File: src/rtl/soc_pkg.sv
// Shared constants and types for the RAM dump arbiter slice.
package soc_pkg;

    localparam int AW = 17;
    localparam int DW = 32;

    typedef enum logic [1:0] {
        IDLE,
        RUN,
        DONE
    } dump_state_t;

endpackage

File: src/rtl/dump_out_reg.sv
// Single-entry output register for the dump stream with valid/ready hold.
module dump_out_reg #(
    parameter int AW = soc_pkg::AW,
    parameter int DW = soc_pkg::DW
) (
    input  logic          clock,
    input  logic          nreset,
    input  logic          load,
    input  logic [DW-1:0] load_data,
    input  logic [AW-1:0] load_addr,
    input  logic          ready,
    output logic          valid,
    output logic [DW-1:0] data,
    output logic [AW-1:0] addr
);

    // Load a fresh word, otherwise hold until the downstream accepts it.
    always_ff @(posedge clock or negedge nreset) begin
        if (!nreset) begin
            valid <= 1'b0;
            data  <= '0;
            addr  <= '0;
        end else if (load) begin
            valid <= 1'b1;
            data  <= load_data;
            addr  <= load_addr;
        end else if (valid && ready) begin
            valid <= 1'b0;
        end
    end

endmodule

File: src/rtl/ram_dump_arbiter.sv
// Shares the data RAM between the core (absolute priority) and a dump
// engine that streams an address range out over valid/ready in idle cycles.
module ram_dump_arbiter #(
    parameter int AW = soc_pkg::AW,
    parameter int DW = soc_pkg::DW
) (
    input  logic          clock,
    input  logic          nreset,
    input  logic [AW-1:0] core_addr,
    input  logic          core_ren,
    input  logic          core_wen,
    input  logic [DW-1:0] core_wdata,
    output logic [DW-1:0] core_rdata,
    output logic [AW-1:0] ram_addr,
    output logic          ram_wen,
    output logic [DW-1:0] ram_wdata,
    input  logic [DW-1:0] ram_rdata,
    input  logic          dump_start,
    input  logic [AW-1:0] dump_first,
    input  logic [AW-1:0] dump_last,
    output logic          dump_busy,
    output logic          dump_done,
    output logic          out_valid,
    input  logic          out_ready,
    output logic [DW-1:0] out_data,
    output logic [AW-1:0] out_addr
);

    import soc_pkg::*;

    localparam logic [AW:0] ONE = (AW+1)'(1);

    dump_state_t   state;
    dump_state_t   state_next;
    logic [AW:0]   ptr;
    logic [AW:0]   rem;
    logic          inflight;
    logic [AW-1:0] issued_addr;
    logic          core_req;
    logic          issue;
    logic          range_ok;

    assign core_req   = core_ren | core_wen;
    assign range_ok   = (dump_last >= dump_first);
    assign core_rdata = ram_rdata;
    assign dump_busy  = (state != IDLE);
    assign dump_done  = (state == DONE);

    // ptr[AW] guards against the pointer ever running past the top address.
    assign issue = (state == RUN) && !core_req && !inflight &&
                   (!out_valid || out_ready) && (rem != '0) && !ptr[AW];

    // RAM port mux: core first, then dump read, else park on the core address.
    always_comb begin
        ram_addr  = core_addr;
        ram_wen   = 1'b0;
        ram_wdata = core_wdata;
        if (core_req) begin
            ram_wen = core_wen;
        end else if (issue) begin
            ram_addr = ptr[AW-1:0];
        end
    end

    // Dump sequencing: IDLE -> RUN -> DONE -> IDLE.
    always_comb begin
        state_next = state;
        case (state)
            IDLE: begin
                if (dump_start) begin
                    state_next = range_ok ? RUN : DONE;
                end
            end
            RUN: begin
                if ((rem == '0) && !inflight && (!out_valid || out_ready)) begin
                    state_next = DONE;
                end
            end
            DONE:    state_next = IDLE;
            default: state_next = IDLE;
        endcase
    end

    // State register.
    always_ff @(posedge clock or negedge nreset) begin
        if (!nreset) begin
            state <= IDLE;
        end else begin
            state <= state_next;
        end
    end

    // Range latch at start, then pointer/remaining-count stepping per issued read.
    always_ff @(posedge clock or negedge nreset) begin
        if (!nreset) begin
            ptr         <= '0;
            rem         <= '0;
            inflight    <= 1'b0;
            issued_addr <= '0;
        end else begin
            inflight <= issue;
            if ((state == IDLE) && dump_start && range_ok) begin
                ptr <= {1'b0, dump_first};
                rem <= {1'b0, dump_last} - {1'b0, dump_first} + ONE;
            end else if (issue) begin
                ptr         <= ptr + ONE;
                rem         <= rem - ONE;
                issued_addr <= ptr[AW-1:0];
            end
        end
    end

    dump_out_reg #(
        .AW(AW),
        .DW(DW)
    ) u_out_reg (
        .clock     (clock),
        .nreset    (nreset),
        .load      (inflight),
        .load_data (ram_rdata),
        .load_addr (issued_addr),
        .ready     (out_ready),
        .valid     (out_valid),
        .data      (out_data),
        .addr      (out_addr)
    );

endmodule

File: config.mk
export PLATFORM = ihp-sg13g2
export DESIGN_NAME = ram_dump_arbiter
export DESIGN_NICKNAME = d
export VERILOG_FILES = /design/src/rtl/soc_pkg.sv /design/src/rtl/dump_out_reg.sv /design/src/rtl/ram_dump_arbiter.sv
export SDC_FILE = /design/constraint.sdc
export NUM_CORES = 1
export LEC_CHECK = 0
export BUFFER_PORTS_ARGS = -buffer_cell sg13g2_buf_2
export CAP_MARGIN = 20
export CORE_MARGIN = 20
export CORE_UTILIZATION = 50
export DETAILED_ROUTE_END_ITERATION = 7
export GPL_ROUTABILITY_DRIVEN = 0
export PLACE_DENSITY = 0.79
export SYNTH_ARGS = -nofsm -noshare
export SYNTH_HDL_FRONTEND = slang
export SYNTH_HIERARCHICAL = 1
export SYNTH_SLANG_ARGS = --single-unit
export TNS_END_PERCENT = 30
File: constraint.sdc
create_clock -name clock -period 5.2 [get_ports clock]
set_clock_uncertainty 0.1 [all_clocks]
set_input_delay 0.26 -clock clock [delete_from_list [all_inputs] [get_ports clock]]
set_output_delay 0.26 -clock clock [all_outputs]
set_load 0.01 [all_outputs]
==> results of run 1 <==
[power breakdown]
group	internal (W)	switching [W]
registers	0.00160	0.000149
logic	0.000395	0.000383
clock network	0.000464	0.000225
[stage by stage]
stage / total power (W) / cell area, sq um
after floorplan: 0.00225 / 12600
after global placement: 0.00252 / 13500
after CTS: 0.00324 / 14300
final: 0.00322 / 14300
after global routing: 0.00337 / 14300
after detailed placement: 0.00254 / 13500
[state kept, by name, summed over array words and instances, names as in the netlist]
register,flops
inflight,1
issued_addr,17
ptr,18
rem,18
state,2
u_out_reg/addr,17
u_out_reg/data,32
u_out_reg/valid,1
[metal layers]
layer | vias to the layer above | routed length (um) | part of all wire, % | global-route usage [%]
Metal4 | 0 | 821 | 3.1 | 0.238
Metal2 | 2639 | 12800 | 49 | 20.5
Metal3 | 165 | 12700 | 48 | 14.7
Metal5 | - | 0 | 0 | 0
Metal1 | 3107 | - | - | -
[final cells by class]
class	count	area, sq um	share of cell area (%)
clock inverter	6	32.7	0.228
multi-input combinational	560	6090	42.6
sequential	106	5190	36.3
inverter	28	152	1.07
clock buffer	17	749	5.24
timing repair buffer	240	2090	14.6
[logic make-up after synthesis]
group | after synthesis | share of synthesized area (%)
and+or+nand+nor | 284 | 20.1
AOI/OAI and AO/OA | 159 | 12.7
buffers and inverters | 144 | 10.6
DFF | 106 | 41.2
muxes | 72 | 10.4
xor gates and xnor gates | 45 | 5.18
[worst paths after layout]
path / slack (ps) / cells past startpoint / end
setup / recovery: 2340 / 11 / ram_addr[9]
hold / removal: 60 / 2 / u_out_reg/data[1]$_DFFE_PN0P_
setup reg to reg: 2870 / 10 / issued_addr[10]$_DFFE_PN0P_
hold reg to reg: 190 / 1 / state[1]$_DFFE_PN0P_
max in group asynchronous: 3810 / 6 / u_out_reg/data[10]$_DFFE_PN0P_
min in group asynchronous: 100 / 1 / u_out_reg/data[31]$_DFFE_PN0P_
[cells in the final DEF, fill, tap and decap left out, types with 2 or more instances in the layout]
master           count
sg13g2_or3_1         6
sg13g2_nand2_1      58
sg13g2_nand3_1      14
sg13g2_a21o_1        9
sg13g2_and2_1       12
sg13g2_nor2_2        2
sg13g2_nor2b_1      31
sg13g2_nand2b_1     29
sg13g2_a221oi_1     15
sg13g2_xor2_1       12
sg13g2_xnor2_1      33
sg13g2_buf_16       16
sg13g2_a21oi_1      32
sg13g2_nor3_1       25
sg13g2_or2_1         7
sg13g2_o21ai_1      81
sg13g2_nand4_1      10
sg13g2_dfrbpq_1    106
sg13g2_and3_1       12
sg13g2_nor2_1       56
sg13g2_nand3b_1      7
sg13g2_inv_1        34
sg13g2_buf_2       190
sg13g2_or4_1         3
sg13g2_mux2_1       72
sg13g2_nor4_1       11
sg13g2_a22oi_1      22
sg13g2_buf_1        50
[worst max-delay path: stages, from the launching register on]
cell and delay, ps:
sg13g2_dfrbpq_1 200, sg13g2_or3_1 200, sg13g2_nor4_1 260, sg13g2_nor2b_1 200, sg13g2_and3_1 180, sg13g2_nand2b_1 130, sg13g2_buf_1 140, sg13g2_buf_1 160
sg13g2_buf_1 190, sg13g2_buf_1 240, sg13g2_mux2_1 210, sg13g2_buf_2 90
==> results.rst, run 1 <==
.. list-table::
   :header-rows: 1

   * - Metric
     - Value
   * - Most numerous cell in the Yosys netlist
     - sg13g2_dfrbpq_1
   * - Clock period minus worst slack
     - around 2900 ps
   * - Biggest area consumer among synthesized cells
     - sg13g2_dfrbpq_1
   * - Number of buffers inserted by port buffering
     - 190
   * - Root buffer cell
     - sg13g2_buf_8
   * - Die height
     - 199 um
   * - Setup crit end kind
     - primary output
   * - Final routed wire length divided by cell count
     - 27.5 um
   * - TritonRoute pass-1 iters
     - 5
   * - Sequential-to-total area share from yosys stat
     - 41.2%
   * - Fmax achieved
     - 349 MHz
   * - Setup ws final
     - 2340 ps
   * - Type of the worst setup path
     - flop to primary output
   * - PD cells
     - 225 mW/mm^2
   * - Start point of the worst hold path
     - ram_rdata[1]
   * - Antenna viol nets, final
     - 0
   * - Filler-free cell count of the finished design
     - ~960
   * - Tapcells inserted
     - 0
   * - Path class of the lowest-slack min-delay path
     - primary input to flop
   * - Start point of the critical path
     - rem[2]$_DFFE_PN0P_
   * - CTS Buf Count
     - 17
   * - Via count of the routed design
     - a little under 6k
   * - Required time reported for the critical path endpoint
     - around 4800 ps
   * - Post-Synthesis Cell Area
     - 0.0126 sq mm
   * - Clock-pin slew on the worst setup and hold paths
     - 30 ps
   * - Synth Warn #
     - 4
   * - Global-route usage over all layers
     - between 8 and 9%
   * - Number of instances resized during post-cts repair
     - 0
   * - Post-synthesis cell type count
     - 30
   * - LEAKAGE
     - about 730 nW
   * - Die Width
     - slightly below 200 um
   * - Violations in the final reports
     - fanout limit
   * - Synth Area per Inst
     - 15.6 sq um
   * - Count of boundary I/O pins
     - 255
   * - Number of DRC violations after detailed-routing iteration 0
     - 304
   * - Hold buffer count at cts
     - 0
   * - List of most frequent post-synthesis cells
     - 106 x sg13g2_dfrbpq_1, 89 x sg13g2_buf_1, 81 x sg13g2_o21ai_1
   * - Setup TNS
     - 0 ps
   * - Normalized max-slew margin
     - 81.4%
   * - Starting density of the core
     - around half
   * - Clock latency on the worst-skew pair
     - 300 ps
   * - Max Slew Vio Count
     - 0
   * - CP Launch Type
     - flop
   * - Share of post-route cells with drive strength above 1
     - 21.9%
   * - Minimum setup slack after placement
     - approximately 2600 ps
   * - Status
     - finished, violations left
   * - Number of cells in the design after placement
     - 934
   * - Number of sinks handled by clock tree synthesis
     - 106
   * - Number of antenna violations at the first check in global routing
     - 0
   * - Share of the synthesized area in the top cell type
     - 41.2%
   * - Part of the cycle the worst path needs
     - a little under three fifths
   * - Fin util
     - 58.3%
   * - Antenna diode instance count
     - 0
   * - Slew of the pin with the lowest slew margin
     - 465 ps
   * - Total length of routed wires
     - roughly 26 mm
   * - Count of standard-cell rows
     - 41
   * - Syn_nets
     - ~930
   * - Worst supply voltage drop on vdd
     - 2.50 mV
   * - Synth area leaders
     - sg13g2_dfrbpq_1 41%, sg13g2_mux2_1 10%, sg13g2_o21ai_1 5.8%, sg13g2_buf_1 5.1%, sg13g2_xnor2_1 3.8%
   * - Max-fanout violation count
     - 1
   * - Setup repair bufs after CTS
     - 0
   * - Maximum Capacitance Violations
     - 0
   * - Grt ovf
     - 0
   * - Vias in the first global route
     - roughly 5.9k
   * - Syn-to-layout area delta
     - 13.4%
   * - Maximum level of the CTS H-tree
     - 4
   * - Vias per Instance
     - a little over 6
   * - Worst hold-check slack
     - 64.2 ps
   * - Largest net degree at the start of global routing
     - 17
   * - Setup repair after global routing missed its margin
     - no
   * - Number of buffers between clock root and the deepest sink
     - 2
   * - DRC violations left
     - 0
   * - Number of fill cells
     - 1323
   * - Flip-flop and latch count after synthesis
     - 106
   * - Global-route wire length before repair
     - 39.8 mm
   * - Final hold viol count
     - 0
   * - Post-DP HPWL
     - 22.0 mm
   * - Clock tree from TritonCTS
     - built
   * - Setup violations, final
     - 0
   * - Launch instance of the worst register-to-register path
     - rem[2]$_DFFE_PN0P_
   * - Post-layout nets
     - 1074
   * - Synth Instances
     - 810
   * - Core area
     - about 0.025 sq mm
   * - Top FF cell, synth
     - sg13g2_dfrbpq_1
   * - Highest fanout seen on the critical path
     - 8
   * - Die area
     - slightly below 0.04 sq mm
   * - Data arrival, critical path
     - 2500 ps
Note: power is estimated with default switching activity, not from simulation.
==> run 2, diff against run 1 <==
==> constraint.sdc (replaced) <==
create_clock -name clock -period 2.8 [get_ports clock]
set_clock_uncertainty 0.1 [all_clocks]
set_input_delay 0.14 -clock clock [delete_from_list [all_inputs] [get_ports clock]]
set_output_delay 0.14 -clock clock [all_outputs]
set_load 0.01 [all_outputs]
==> run 2 against run 1 <==
- global-route usage rose by 0.99 points
- worst hold slack got worse by 39 ps
- die area stayed put
- sequential power up 87%
- first-iteration DRC count is 33% higher
- sequential share of layout area down 1.8 points
- the flow still finishes with violations (fanout limit)
- non-clock buffer count is 48 higher
==> results.rst, run 2 (same netlist as run 1, synthesis figures left out) <==
.. list-table::
   :header-rows: 1

   * - Metric
     - Value
   * - Root buffer cell
     - sg13g2_buf_8
   * - Number of DRC violations after detailed-routing iteration 0
     - 405 (+33%)
   * - Required time reported for the critical path endpoint
     - 2560 ps (-2280 ps)
   * - Cell chain of the critical path
     - or3_1 > nor4_1 > nor2b_1 > and3_1 > nand2b_1 > buf_2 > buf_1 > buf_1 > nand2_1 > o21ai_1 > buf_2
   * - Most common cell after layout, fill and taps aside
     - sg13g2_buf_2
   * - Number of buffers between clock root and the deepest sink
     - 2 (unchanged)
   * - Post-layout nets
     - 1122 (+4.5%)
   * - Slowest library cell on the worst path
     - sg13g2_nor4_1
   * - Syn-to-layout area delta
     - 19.5%
   * - Starting density of the core
     - 51.4% (unchanged)
   * - Global-route usage over all layers
     - 9.69% (+0.99 points)
   * - Total length of routed wires
     - 29.7 mm (+13%)
   * - Final design instance area without fill
     - 0.0151 sq mm (+5.4%)
   * - Clock period minus worst slack
     - about 2500 ps
   * - Most frequent cells in the layout
     - 191 x sg13g2_buf_2, 106 x sg13g2_dfrbpq_1, 81 x sg13g2_o21ai_1
   * - Final routed wire length divided by cell count
     - 29.5 um (+7.3%)
   * - Slew of the pin with the lowest slew margin
     - 415 ps (-49.9 ps)
   * - Count of standard-cell rows
     - 41 (unchanged)
   * - Worst hold-check slack
     - 25.2 ps (-39.1 ps)
   * - Max-fanout violation count
     - 1 (unchanged)
   * - Type of the worst setup path
     - flop to primary output
   * - Global-route wire length before repair
     - 44.1 mm (+11%)
   * - Post-DP HPWL
     - 22.1 mm (+0.40%)
   * - Violations in the final reports
     - fanout limit
   * - Setup violations, final
     - 0 (unchanged)
   * - Setup repair after global routing missed its margin
     - no
   * - Share of post-route cells with drive strength above 1
     - 21.0% (-0.95 points)
   * - Cell area after placement
     - 0.0135 sq mm (+0.12%)
   * - Final hold viol count
     - 0 (unchanged)
   * - Number of buffers inserted by port buffering
     - 190 (unchanged)
   * - Max FFs per register
     - 32 (unchanged)
   * - CP Launch Type
     - flop
   * - Vias per Instance
     - 6.23 (+0.85%)
   * - Clock latency on the worst-skew pair
     - 290 ps (about the same)
   * - Antenna diode instance count
     - 0 (unchanged)
   * - Core area
     - 0.0245 sq mm (unchanged)
   * - Via count of the routed design
     - 6260 (+5.9%)
   * - Worst supply voltage drop on vdd
     - 5.14 mV (+110%)
   * - Number of fill cells
     - 1246 (-5.8%)
   * - Worst path max stage delay
     - 270 ps (about the same)
   * - Setup crit end kind
     - primary output
   * - Tapcells inserted
     - 0 (unchanged)
   * - Data arrival, critical path
     - 2310 ps (-190 ps)
   * - TritonRoute pass-1 iters
     - 4 (-1)
   * - Largest reg by FF count
     - u_out_reg/data
   * - Fmax achieved
     - 392 MHz
   * - Die Width
     - 199 um (unchanged)
   * - Highest fanout seen on the critical path
     - 7 (-1)
   * - PD cells
     - 404 mW/mm^2 (+80%)
   * - Die area
     - 0.0395 sq mm (unchanged)
   * - Maximum Capacitance Violations
     - 0 (unchanged)
   * - Registers with the most flip-flops
     - u_out_reg/data: 32 flops, ptr: 18 flops, rem: 18 flops
   * - Normalized max-slew margin
     - 83.4% (+2.0 points)
   * - Part of the cycle the worst path needs
     - 91.1%
   * - LEAKAGE
     - 705 nW (-3.6%)
   * - Setup TNS
     - 0 ps (unchanged)
   * - Vias in the first global route
     - 6138 (+4.1%)
   * - Path class of the lowest-slack min-delay path
     - primary input to flop
   * - Status
     - finished, violations left
   * - Maximum level of the CTS H-tree
     - 4 (unchanged)
   * - Grt ovf
     - 0 (unchanged)
   * - DRC violations left
     - 0 (unchanged)
   * - Number of antenna violations at the first check in global routing
     - 0 (unchanged)
   * - Largest net degree at the start of global routing
     - 17 (unchanged)
   * - Antenna viol nets, final
     - 0 (unchanged)
   * - Number of sinks handled by clock tree synthesis
     - 106 (unchanged)
   * - Clock tree from TritonCTS
     - built
   * - Count of boundary I/O pins
     - 255 (unchanged)
   * - CTS Buf Count
     - 17 (unchanged)
   * - Max Slew Vio Count
     - 0 (unchanged)
   * - Die height
     - 199 um (unchanged)
   * - Clock-pin slew on the worst setup and hold paths
     - 30 ps (about the same)
-- run 2: cell types whose count changed in the layout (fill, tap and decap cells not counted), sizes merged --
cell and change:
dlygate4sd3 +46, buf +2
-- run 2: through the flow --
step | instances | worst slack, ps | util [%] | power (W)
after floorplan | 810 | 1040 | - | 0.00417
final | 1005 | 250 | 61.4 | 0.00609
after global placement | 936 | 595 | 55.1 | 0.00468
after detailed placement | 936 | 546 | 55.1 | 0.00472
after global routing | 1005 | 31.2 | 61.4 | 0.00635
after CTS | 1005 | 239 | 61.4 | 0.00606
-- run 2: final cells by class --
class | instances | area [sq um] | share of cell area, %
Clock inverter | 6 | 32.7 | 0.217
Sequential cell | 106 | 5190 | 34.5
Timing Repair Buffer | 288 | 2850 | 18.9
Multi-Input combinational cell | 560 | 6090 | 40.4
Inverter | 28 | 152 | 1.01
Clock buffer | 17 | 749 | 4.97
-- run 2: metal layers --
metal / share of wire, % / track usage (%) / routed length [um] / vias to the layer above
Metal2: 51 / 24.3 / 15200 / 2890
Metal5: 0 / 0 / 0 / -
Metal1: - / - / - / 3191
Metal4: 2.6 / 0.226 / 786 / 0
Metal3: 46 / 15.2 / 13700 / 179
-- run 2: repair_timing --
item,4_1_cts,5_1_grt
hold endpoints to repair,48,0
resized for setup,0,0
hold buffers,46,0
setup buffers,0,0
-- run 2: worst max-delay path, delay by kind of cell, from the launching register on --
family,cells,cell delay (ps)
flip-flops,1,200
AND/OR/NAND/NOR,6,1120
buffers and inverters,4,610
AO/OA/AOI/OAI,1,80
-- run 2: final timing paths --
check                                                 from  depth (start not counted)  slack, ps                             end
min in group asynchronous                           nreset                          2        350  u_out_reg/data[31]$_DFFE_PN0P_
worst min-delay path                         dump_first[9]                          3         30              ptr[9]$_DFFE_PN0P_
worst max-delay path                    rem[2]$_DFFE_PN0P_                         11        250                     ram_addr[5]
max in group asynchronous                           nreset                          5       1470   u_out_reg/addr[9]$_DFFE_PN0P_
worst min register to register  issued_addr[8]$_DFFE_PN0P_                          2        180      issued_addr[8]$_DFFE_PN0P_
worst max register to register          rem[2]$_DFFE_PN0P_                         10        710     issued_addr[14]$_DFFE_PN0P_
-- run 2: power by group --
part,switching [W],internal (W)
Sequential,0.000295,0.00297
Combinational,0.000760,0.000770
Clock,0.000428,0.000861
Total,0.00148,0.00460
==> run 3, diff against run 2 <==
--- a/config.mk
+++ b/config.mk
@@ -9,6 +9,7 @@
 export CAP_MARGIN = 20
 export CORE_MARGIN = 20
 export CORE_UTILIZATION = 50
+export CTS_BUF_LIST = sg13g2_buf_4 sg13g2_buf_8
 export DETAILED_ROUTE_END_ITERATION = 7
 export GPL_ROUTABILITY_DRIVEN = 0
 export PLACE_DENSITY = 0.79
==> run 3 against run 2 <==
- the flow still finishes with violations (fanout limit)
- sequential power is essentially flat
- flip-flop and latch count is the same
- combinational power shrank 5%
- critical path depth is the same
- die area is the same
- total power shrank 9.5%
- via count shrank 4.8%
- global-route usage shrank 1.0 points
==> results.rst, run 3 (same netlist as run 1, synthesis figures left out) <==
.. list-table::
   :header-rows: 1

   * - Metric
     - Value
   * - Status
     - finished, violations left
   * - Violations in the final reports
     - fanout limit
   * - Setup TNS
     - 0 ps (unchanged)
   * - Slew of the pin with the lowest slew margin
     - 419 ps (+3.36 ps)
   * - Via count of the routed design
     - 5961 (-4.8%)
   * - Highest fanout seen on the critical path
     - 8 (+1)
   * - Global-route wire length before repair
     - 39.5 mm (-10%)
   * - Largest net degree at the start of global routing
     - 17 (unchanged)
   * - Number of DRC violations after detailed-routing iteration 0
     - 374 (-7.7%)
   * - Post-layout nets
     - 1089 (-2.9%)
   * - Total length of routed wires
     - 26.9 mm (-9.2%)
   * - Vias per Instance
     - 6.13 (-1.5%)
   * - CTS Buf Count
     - 17 (unchanged)
   * - Part of the cycle the worst path needs
     - 88.5% (-2.6 points)
   * - Count of boundary I/O pins
     - 255 (unchanged)
   * - LEAKAGE
     - 736 nW (+4.4%)
   * - Setup repair after global routing missed its margin
     - no
   * - Max-fanout violation count
     - 1 (unchanged)
   * - Type of the worst setup path
     - flop to primary output
   * - Die area
     - 0.0395 sq mm (unchanged)
   * - Starting density of the core
     - 51.4% (unchanged)
   * - Number of buffers between clock root and the deepest sink
     - 2 (unchanged)
   * - Fmax achieved
     - 403 MHz (+2.9%)
   * - Grt ovf
     - 0 (unchanged)
   * - Global-route usage over all layers
     - 8.65% (-1.0 points)
   * - Antenna diode instance count
     - 0 (unchanged)
   * - Number of fill cells
     - 1316 (+5.6%)
   * - Vias in the first global route
     - 5837 (-4.9%)
   * - Clock tree from TritonCTS
     - built
   * - Hold buffer count at cts
     - 2 (-96%)
   * - Max FFs per register
     - 32 (unchanged)
   * - Setup violations, final
     - 0 (unchanged)
   * - Final design instance area without fill
     - 0.0142 sq mm (-5.9%)
   * - Number of sinks handled by clock tree synthesis
     - 106 (unchanged)
   * - Most frequent cells in the layout
     - 191 x sg13g2_buf_2, 106 x sg13g2_dfrbpq_1, 81 x sg13g2_o21ai_1
   * - Most common cell after layout, fill and taps aside
     - sg13g2_buf_2
   * - Count of standard-cell rows
     - 41 (unchanged)
   * - Setup crit end kind
     - primary output
   * - Worst supply voltage drop on vdd
     - 4.08 mV (-21%)
   * - Clock period minus worst slack
     - 2480 ps (-71.5 ps)
   * - Maximum level of the CTS H-tree
     - 4 (unchanged)
   * - Post-DP HPWL
     - 22.1 mm (unchanged)
   * - Normalized max-slew margin
     - 83.3% (-0.13 points)
   * - Maximum Capacitance Violations
     - 0 (unchanged)
   * - TritonRoute pass-1 iters
     - 4 (unchanged)
   * - Number of antenna violations at the first check in global routing
     - 0 (unchanged)
   * - Path class of the lowest-slack min-delay path
     - primary input to flop
   * - Max Slew Vio Count
     - 0 (unchanged)
   * - DRC violations left
     - 0 (unchanged)
   * - Final hold viol count
     - 0 (unchanged)
   * - Tapcells inserted
     - 0 (unchanged)
   * - Data arrival, critical path
     - 2240 ps (-70 ps)
   * - Setup repair bufs after CTS
     - 0 (unchanged)
   * - CP Launch Type
     - flop
   * - Registers with the most flip-flops
     - u_out_reg/data: 32 flops, ptr: 18 flops, rem: 18 flops
   * - Clock-pin slew on the worst setup and hold paths
     - 30 ps (about the same)
   * - Antenna viol nets, final
     - 0 (unchanged)
   * - Die height
     - 199 um (unchanged)
   * - Largest reg by FF count
     - u_out_reg/data
   * - Core area
     - 0.0245 sq mm (unchanged)
   * - Syn-to-layout area delta
     - 12.4%
   * - Clock latency on the worst-skew pair
     - 230 ps (-60 ps)
   * - PD cells
     - 388 mW/mm^2 (-3.9%)
   * - Number of buffers inserted by port buffering
     - 190 (unchanged)
   * - Final routed wire length divided by cell count
     - 27.7 um (-6.2%)
   * - Die Width
     - 199 um (unchanged)
   * - Overall power after layout
     - 0.00551 W (-9.5%)
   * - Required time reported for the critical path endpoint
     - 2560 ps (about the same)
   * - Share of post-route cells with drive strength above 1
     - 21.7% (+0.71 points)
   * - Root buffer cell
     - sg13g2_buf_8
   * - Number of instances resized during post-cts repair
     - 0 (unchanged)
   * - Cell area after placement
     - 0.0135 sq mm (unchanged)
==> run 3: cell count changes in the layout (fill, tap and decap cells not counted) <==
cell / previous run / this run
sg13g2_buf_8: 1 / 17
sg13g2_dlygate4sd3_1: 46 / 13
sg13g2_buf_16: 16 / 0
==> run 3: through the flow <==
stage | hold WS (ps) | setup WS (ps) | std cells | utilization, %
after floorplan | 136 | 1040 | 810 | -
after global placement | 169 | 595 | 936 | 55.1
after detailed placement | 177 | 546 | 936 | 55.1
after CTS | 1.19 | 301 | 961 | 57.0
after global routing | 0.102 | 84.1 | 972 | 57.8
final | 11.7 | 322 | 972 | 57.8
==> run 3: final timing paths <==
kind	from	endpoint	slack (ps)	cells after the start
max in group asynchronous	nreset	issued_addr[0]$_DFFE_PN0P_	1820	4
max reg2reg	rem[2]$_DFFE_PN0P_	issued_addr[7]$_DFFE_PN0P_	690	10
min	ram_rdata[9]	u_out_reg/data[9]$_DFFE_PN0P_	10	2
min reg2reg	issued_addr[8]$_DFFE_PN0P_	issued_addr[8]$_DFFE_PN0P_	180	2
max	rem[2]$_DFFE_PN0P_	ram_addr[14]	320	11
min in group asynchronous	nreset	u_out_reg/data[31]$_DFFE_PN0P_	40	1
==> run 3: layout make-up <==
type	count	area (sq um)	area share [%]
inverters	28	152	1.07
repair buffers	255	2320	16.3
clock inverters	6	32.7	0.230
flip-flops and latches	106	5190	36.6
clock buffers	17	401	2.83
multi-input cells	560	6090	42.9
==> run 3: worst max-delay path, cell delays in order (launching register included) <==
cell and delay, ps:
sg13g2_dfrbpq_1 210, sg13g2_or3_1 200, sg13g2_nor4_1 270, sg13g2_nor2b_1 210, sg13g2_and3_1 180, sg13g2_nand2b_1 130
sg13g2_buf_2 150, sg13g2_buf_1 190, sg13g2_buf_1 200, sg13g2_nand2_1 100, sg13g2_o21ai_1 50, sg13g2_buf_2 120
==> run 3: metal layers <==
metal	wire length (um)	global-route usage, %	vias to the layer above
Metal2	13300	20.6	2697
Metal4	719	0.226	0
Metal5	0	0	-
Metal3	13000	14.4	133
Metal1	-	-	3131
==> run 3: where the power goes <==
part / internal [W] / switching, W
clock: 0.000449 / 0.000347
sequential: 0.00297 / 0.000275
combinational: 0.000745 / 0.000719
